`src/rtl/ddr_cmd_dispatch.sv`:
```
// ddr_cmd_dispatch: arbitrates between a write FIFO pair (address + data)
// and a read-address FIFO, and issues one command at a time to a DDR
// memory-controller application port. Writes are preferred, but a waiting
// read is guaranteed service after STARVE_LIMIT consecutive write grants.
module ddr_cmd_dispatch #(
    parameter int STARVE_LIMIT = 8
) (
    input  logic         clk,
    input  logic         reset,
    input  logic         has_wr_adx,
    input  logic         has_wr_data,
    input  logic [26:0]  wr_adx_in,
    input  logic [127:0] wr_data_in,
    output logic         get_wr_adx,
    output logic         get_wr_data,
    input  logic         has_rd_adx,
    input  logic [26:0]  rd_adx_in,
    output logic         get_rd_adx,
    output logic         app_en,
    output logic [2:0]   app_cmd,
    output logic [26:0]  app_addr,
    input  logic         app_rdy,
    output logic         app_wdf_wren,
    output logic         app_wdf_end,
    output logic [127:0] app_wdf_data,
    input  logic         app_wdf_rdy,
    output logic         busy,
    output logic [15:0]  wr_issued,
    output logic [15:0]  rd_issued
);

    localparam int SW = $clog2(STARVE_LIMIT + 1);

    typedef enum logic [1:0] {
        ST_IDLE    = 2'd0,
        ST_WR_DATA = 2'd1,
        ST_WR_CMD  = 2'd2,
        ST_RD_CMD  = 2'd3
    } state_t;

    state_t         state_q, state_d;
    logic           app_en_q, app_en_d;
    logic [2:0]     app_cmd_q, app_cmd_d;
    logic [26:0]    app_addr_q, app_addr_d;
    logic           app_wdf_wren_q, app_wdf_wren_d;
    logic           app_wdf_end_q, app_wdf_end_d;
    logic [127:0]   app_wdf_data_q, app_wdf_data_d;
    logic           busy_q, busy_d;
    logic [SW-1:0]  starve_cnt_q, starve_cnt_d;
    logic [15:0]    wr_issued_q, wr_issued_d;
    logic [15:0]    rd_issued_q, rd_issued_d;

    logic wr_elig_s;
    logic rd_elig_s;
    logic starve_at_limit_s;
    logic rd_wins_s;
    logic idle_s;
    logic grant_wr_s;
    logic grant_rd_s;

    // A write needs both its address and its data present; the pops are
    // gated by reset so no FIFO word is lost while reset is asserted.
    assign wr_elig_s         = has_wr_adx & has_wr_data;
    assign rd_elig_s         = has_rd_adx;
    assign starve_at_limit_s = (starve_cnt_q == SW'(STARVE_LIMIT));
    assign rd_wins_s         = rd_elig_s & (~wr_elig_s | starve_at_limit_s);
    assign idle_s            = (state_q == ST_IDLE) & ~reset;
    assign grant_wr_s        = idle_s & wr_elig_s & ~rd_wins_s;
    assign grant_rd_s        = idle_s & rd_wins_s;

    assign get_wr_adx   = grant_wr_s;
    assign get_wr_data  = grant_wr_s;
    assign get_rd_adx   = grant_rd_s;

    assign app_en       = app_en_q;
    assign app_cmd      = app_cmd_q;
    assign app_addr     = app_addr_q;
    assign app_wdf_wren = app_wdf_wren_q;
    assign app_wdf_end  = app_wdf_end_q;
    assign app_wdf_data = app_wdf_data_q;
    assign busy         = busy_q;
    assign wr_issued    = wr_issued_q;
    assign rd_issued    = rd_issued_q;

    // Next-state and next-output computation for the dispatch FSM.
    always_comb begin
        state_d        = state_q;
        app_en_d       = app_en_q;
        app_cmd_d      = app_cmd_q;
        app_addr_d     = app_addr_q;
        app_wdf_wren_d = app_wdf_wren_q;
        app_wdf_end_d  = app_wdf_end_q;
        app_wdf_data_d = app_wdf_data_q;
        starve_cnt_d   = starve_cnt_q;
        wr_issued_d    = wr_issued_q;
        rd_issued_d    = rd_issued_q;

        case (state_q)
            ST_IDLE: begin
                if (grant_rd_s) begin
                    app_addr_d   = rd_adx_in;
                    app_cmd_d    = 3'b001;
                    app_en_d     = 1'b1;
                    starve_cnt_d = SW'(0);
                    state_d      = ST_RD_CMD;
                end else if (grant_wr_s) begin
                    app_addr_d     = wr_adx_in;
                    app_wdf_data_d = wr_data_in;
                    app_wdf_wren_d = 1'b1;
                    app_wdf_end_d  = 1'b1;
                    state_d        = ST_WR_DATA;
                    // Only writes that bypass a waiting read count toward starvation.
                    if (rd_elig_s && !starve_at_limit_s) begin
                        starve_cnt_d = starve_cnt_q + SW'(1);
                    end else begin
                        starve_cnt_d = starve_cnt_q;
                    end
                end else begin
                    state_d = ST_IDLE;
                end
            end
            ST_WR_DATA: begin
                if (app_wdf_rdy) begin
                    app_wdf_wren_d = 1'b0;
                    app_wdf_end_d  = 1'b0;
                    app_en_d       = 1'b1;
                    app_cmd_d      = 3'b000;
                    state_d        = ST_WR_CMD;
                end else begin
                    state_d = ST_WR_DATA;
                end
            end
            ST_WR_CMD: begin
                if (app_rdy) begin
                    app_en_d    = 1'b0;
                    wr_issued_d = wr_issued_q + 16'd1;
                    state_d     = ST_IDLE;
                end else begin
                    state_d = ST_WR_CMD;
                end
            end
            ST_RD_CMD: begin
                if (app_rdy) begin
                    app_en_d    = 1'b0;
                    rd_issued_d = rd_issued_q + 16'd1;
                    state_d     = ST_IDLE;
                end else begin
                    state_d = ST_RD_CMD;
                end
            end
            default: begin
                state_d = ST_IDLE;
            end
        endcase

        busy_d = (state_d != ST_IDLE);
    end

    // State and registered-output flops; reset abandons any transaction.
    always_ff @(posedge clk or posedge reset) begin
        if (reset) begin
            state_q        <= ST_IDLE;
            app_en_q       <= 1'b0;
            app_cmd_q      <= 3'b000;
            app_addr_q     <= 27'd0;
            app_wdf_wren_q <= 1'b0;
            app_wdf_end_q  <= 1'b0;
            app_wdf_data_q <= 128'd0;
            busy_q         <= 1'b0;
            starve_cnt_q   <= SW'(0);
            wr_issued_q    <= 16'd0;
            rd_issued_q    <= 16'd0;
        end else begin
            state_q        <= state_d;
            app_en_q       <= app_en_d;
            app_cmd_q      <= app_cmd_d;
            app_addr_q     <= app_addr_d;
            app_wdf_wren_q <= app_wdf_wren_d;
            app_wdf_end_q  <= app_wdf_end_d;
            app_wdf_data_q <= app_wdf_data_d;
            busy_q         <= busy_d;
            starve_cnt_q   <= starve_cnt_d;
            wr_issued_q    <= wr_issued_d;
            rd_issued_q    <= rd_issued_d;
        end
    end

endmodule

```
`config.mk`:
```
export PLATFORM = asap7
export DESIGN_NAME = ddr_cmd_dispatch
export DESIGN_NICKNAME = d
export VERILOG_FILES = /design/src/rtl/ddr_cmd_dispatch.sv
export SDC_FILE = /design/constraint.sdc
export NUM_CORES = 1
export LEC_CHECK = 0
export BUFFER_PORTS_ARGS = -buffer_cell BUFx4_ASAP7_75t_R
export CORE_MARGIN = 2
export CORE_UTILIZATION = 45
export CORNER = TC
export DETAILED_ROUTE_END_ITERATION = 12
export GPL_TIMING_DRIVEN = 1
export PLACE_DENSITY = 0.74
export SLEW_MARGIN = 0
export SYNTH_ARGS = -nofsm -noshare
export SYNTH_HDL_FRONTEND = slang
export SYNTH_SLANG_ARGS = --single-unit
```
`constraint.sdc`:
```
# times in ps, capacitances in fF
create_clock -name clk -period 1270 [get_ports clk]
set_input_delay 190.5 -clock clk [delete_from_list [all_inputs] [get_ports clk]]
set_output_delay 190.5 -clock clk [all_outputs]
set_load 1 [all_outputs]
```
# Word-level counts from Yosys, hierarchy flattened
# Index checks and enable logic that the tools add are counted.
# totals
wordCells	71
rom_bits	0
ff_bits	199
input_bits	189
ramBits	0
latchBits	0
n_memories	0
# classes
multipliers	0
add_sub_neg	3
bitwise	11
shifts	0
div	0
reduce_logical	16
muxes	22
eq_ne	9
n_lt_le_gt_ge	0
# ops
cell	count
$mux 27	2
$add 16x1->16 const B	2
$mux 4	3
$reduce_and 3->1	4
$mux 2	4
$ne 2x2->1 const B	4
$pmux 2 s4	1
$reduce_bool 2->1	4
$mux 1	7
$and 1x1->1	6
$mux 3	2
$pmux 3 s2	1
$reduce_and 2->1	3
$add 4x1->4 const B	1
$eq 2x2->1 const B	2
$eq 4x4->1 const B	1
$not 1->1	4
$reduce_and 4->1	1
$pmux 1 s3	1
$eq 2x1->1 const B	1
$logic_not 2->1	1
$ne 2x1->1 const B	1
$pmux 1 s2	1
$reduce_or 2->1	1
3 further kinds	3

# Logic depth before layout (Yosys ltp)
# depth
word_depth	10
ltp_mapped	7
depth_no_buf	4

# Worst setup path before layout
# No wires, ideal clock.
# synth_path
path_kind	input port to flip-flop
from	input reset
to	register starve_cnt_q[1]
cell_stages	4
arrival_ps	928.3
required_ps	1251.0
setup_slack_ps	322.7
path_cell_list	INVx1 AND4x1 AND4x1 AO21x1
# synth_via
elab_chain_len	6
elab_cells_between_ends	9
classes_between	mux (1); bitwise (5); reduce/logical (3)
# synth_lines
element	line_no	rtl
start: declaration	9	input logic reset,
$not 1->1 (*)	67	assign idle_s = (state_q == ST_IDLE) & ~reset;
$and 1x1->1 (*)	67	
$and 1x1->1 (2 in series)	68	assign grant_wr_s = idle_s & wr_elig_s & ~rd_wins_s;
$reduce_bool 2->1 (no line)	-	
$reduce_and 3->1 (no line)	-	
end signal: assignment	182	starve_cnt_q <= starve_cnt_d;
end: declaration	49	logic [SW-1:0] starve_cnt_q, starve_cnt_d;
# Every way passes the cells marked *; elsewhere a longest branch is shown, timed or not.
# A chain may end at the register's enable or synchronous reset.

# Worst setup path in the final report
# layout_path
from	input has_wr_adx
to	output get_wr_data
# layout_via
elab_chain_len	6
elab_cells_between_ends	7
classes_between	bitwise (7)
# layout_lines
element	line_no	rtl
start: declaration	10	input logic has_wr_adx,
$and 1x1->1 (*)	63	assign wr_elig_s = has_wr_adx & has_wr_data;
$not 1->1	66	assign rd_wins_s = rd_elig_s & (~wr_elig_s | starve_at_limit_s);
$or 1x1->1	66	
$and 1x1->1	66	
$not 1->1	68	
$and 1x1->1 (*)	68	
end: declaration	15	output logic get_wr_data,
# Marked as above.

==> flow_metrics.env <==
export IMPL_clock_latency_ps=88
export IMPL_cp_arrival_ps=499
export IMPL_stdcell_count=1538
export IMPL_finalMaxSlewViolations=0
export IMPL_drive_above_1_share_pct=43.4
export IMPL_netlist_instances=856
export IMPL_worst_pin_slew_ps=240
export IMPL_ys_top_cells_by_count="INVx1 (201), DFFASRHQNx1 (197), OR3x1 (143)"
export IMPL_grt_max_degree=126
export IMPL_synthToLayoutAreaGrowth_pct=40.7
export IMPL_syn_area_um2=130
export IMPL_synth_most_common_cell="INVx1"
export IMPL_p_int_mw=0.627
export IMPL_m2_length_mm=1.23
export IMPL_post_route_period_util_pct=54.3
export IMPL_cts_sinks=197
export IMPL_finalSetupViolCount=0
export IMPL_synth_top_area_share_pct=57.3
export IMPL_ys_types=30
export IMPL_cts_buffers=17
export IMPL_wl_per_cell_um=2.47
export IMPL_worstSetupPathType="input pin to output pin"
export IMPL_dr_pass1_iters=4
export IMPL_drc_errors=0
export IMPL_status="finished, final reports clean"
export IMPL_coreArea_um2=284
export IMPL_drtIter0Drc=304
export IMPL_die_h_um=21.0
export IMPL_die_w_um=21.0
export IMPL_power_switching_mw=0.266
export IMPL_power_frac_clock_pct=16.0
export IMPL_num_rows=62
export IMPL_hold_path_class="register to register"
export IMPL_tns_ps=0
export IMPL_period_minus_slack_ps=690
export IMPL_fp_dieArea_um2=442
export IMPL_place_area_um2=178
export IMPL_htreeDepth=4
export IMPL_whs_ps=57.1
export IMPL_cts_buffer_depth=2
export IMPL_post_cts_repair_setup_buffers=0
export IMPL_dr_wl_m3_mm=1.57
export IMPL_fin_area_um2=183
export IMPL_wirelength_mm=3.81
export IMPL_finalHoldViolations=0
export IMPL_dp_hpwl_mm=2.86
export IMPL_yosys_top_cells_area="DFFASRHQNx1 (57%), OA21x2 (10%), OR3x1 (9.6%)"
export IMPL_n_antenna_cell=0
export IMPL_synth_seq_cells=197
export IMPL_wl_m4_um=631
export IMPL_critPathLaunchType="input pin"
export IMPL_ys_async_sr_fraction_pct=100
export IMPL_cp_end_kind="output pin"
export IMPL_vias=10434
export IMPL_cts_hold_buf=0
export IMPL_yosysSeqAreaShare_pct=57.3
export IMPL_grt_overflow_total=0
export IMPL_finClkSkew_ps=7.77
export IMPL_grt_pass1_vias=9220
export IMPL_p_seq_share_pct=38.8
export IMPL_cts_tree="done"
export IMPL_pwr_share_comb_pct=45.2
export IMPL_ctsResizeCount=0
export IMPL_via_per_inst=6.78
export IMPL_drv_cap=0
export IMPL_initial_core_util_pct=45.9
export IMPL_max_slew_margin_pct=24.9
export IMPL_port_buffers=383
export IMPL_yosysWarningCount=1
export IMPL_synth_avg_cell_area_um2=0.152
export IMPL_layout_nets=1590
export IMPL_synth_top_area_cell="DFFASRHQNx1"
export IMPL_power_mw=0.893
export IMPL_grt_pass1_wl_mm=5.49
export IMPL_power_density_nw_per_um2=4870
export IMPL_synth_flop_cell="DFFASRHQNx1"
export IMPL_path_clk_slew_ps=17
export IMPL_fmax_ghz=1.45
export IMPL_drtAntennaViolNets=0
export IMPL_rsz0062_at_grt="false"
export IMPL_ioPinCount=386
export IMPL_leakage_nw=134
export IMPL_required_ps=1080
export IMPL_cp_max_fo=61
export IMPL_track_usage_pct=9.99
export IMPL_gp_congestion=0.573
export IMPL_vdd_ir_drop_worst_uv=1820
export IMPL_sw_frac_of_total_pct=29.8
export IMPL_cts_root_buf="BUFx4"
export IMPL_dp_cells=1506
worst max-delay path, cell delays in order:
cell and delay (ps):
BUFx4 23, NAND2x1 13, OR3x2 94, NOR2x1 51, BUFx3 53, BUFx4 47
state kept, by name (all words and copies together), names as in the netlist:
name / flops
app_wdf_data: 128
state_q: 2
app_en: 1
app_wdf_end: 1
busy: 1
rd_issued: 16
app_addr: 27
app_cmd: 1
wr_issued: 16
starve_cnt_q: 4
power groups by stage:
stage	clock network, mW	registers (mW)	logic, mW
after floorplan	0	0.347	0.216
after global placement	0	0.350	0.403
after detailed placement	0	0.352	0.405
after CTS	0.145	0.347	0.407
after global routing	0.150	0.351	0.423
final	0.143	0.347	0.403
worst paths after layout:
| check | from | to | slack, ps | depth (start not counted) |
|---|---|---|---|---|
| min in group asynchronous | reset | app_wdf_data[87] | 149 | 2 |
| max in group asynchronous | reset | app_wdf_data[31] | 945 | 3 |
| max | has_wr_adx | get_wr_data | 580 | 6 |
| max reg2reg | state_q[1] | app_addr[24] | 810 | 5 |
| min | app_wdf_end | app_wdf_end | 57 | 1 |
| min reg2reg | app_wdf_end | app_wdf_end | 57 | 1 |
layer usage:
layer | GRT usage, % | up-vias | part of all wire [%]
M1 | - | 3669 | -
M2 | 20.7 | 5654 | 32
M3 | 17.2 | 861 | 41
M4 | 6.65 | 250 | 17
M5 | 5.41 | 0 | 9.8
M6 | 0 | 0 | 0
M7 | 0 | - | 0
metrics by stage:
stage / setup slack (ps) / util (%)
floorplan: 323 / -
global placement: 583 / 62.6
detailed placement: 581 / 62.6
CTS: 584 / 64.6
global route: 563 / 64.6
finish: 580 / 64.6
kinds of logic after synthesis:
kind of cell,synth area share [%]
buffers and inverters,10.4
DFF,57.3
and+or+nand+nor,13.3
AOI/OAI and AO/OA,15.9
xor gates and xnor gates,3.13
other,0.0671
layout make-up:
class                      instances  area, µm²
fill                            1493        100
sequential                       197       74.7
multi-input combinational        396       42.1
timing repair buffer             389       39.7
inverter                         201       8.84
tie                              199       8.70
clock buffer                      22       4.20
tap                              124       3.62
clock inverter                    10       1.66
cells in the final DEF (no fill, tap or decap):
cell type / synthesis / layout
OAI22x1: 2 / 2
DFFASRHQNx1: 197 / 197
TIEHIx1: 1 / 197
XNOR2x1: 5 / 5
INVx1: 201 / 200
OR3x1: 143 / 143
BUFx2: 44 / 1
TIELOx1: 1 / 2
OR5x1: 7 / 7
NOR2x1: 5 / 5
BUFx10: 0 / 18
AND5x2: 1 / 1
INVx6: 0 / 2
OR2x2: 1 / 1
AND3x1: 2 / 2
XNOR2x2: 20 / 20
BUFx4: 0 / 384
BUFx6f: 2 / 1
INVx4: 0 / 4
CKINVDCx6p67: 0 / 1
OR3x2: 1 / 1
BUFx8: 0 / 2
AND2x4: 1 / 1
AO222x2: 27 / 27
CKINVDCx5p33: 0 / 2
NAND2x1: 5 / 5
INVx5: 0 / 1
AND2x2: 8 / 8
OAI21x1: 9 / 9
AO22x1: 1 / 1
OR4x1: 14 / 14
OA21x2: 131 / 131
AO32x1: 1 / 1
AO21x1: 9 / 9
BUFx3: 13 / 5
OA31x2: 1 / 1
INVx3: 0 / 1
AND4x1: 2 / 2
Note: power is estimated with default switching activity, not from simulation.
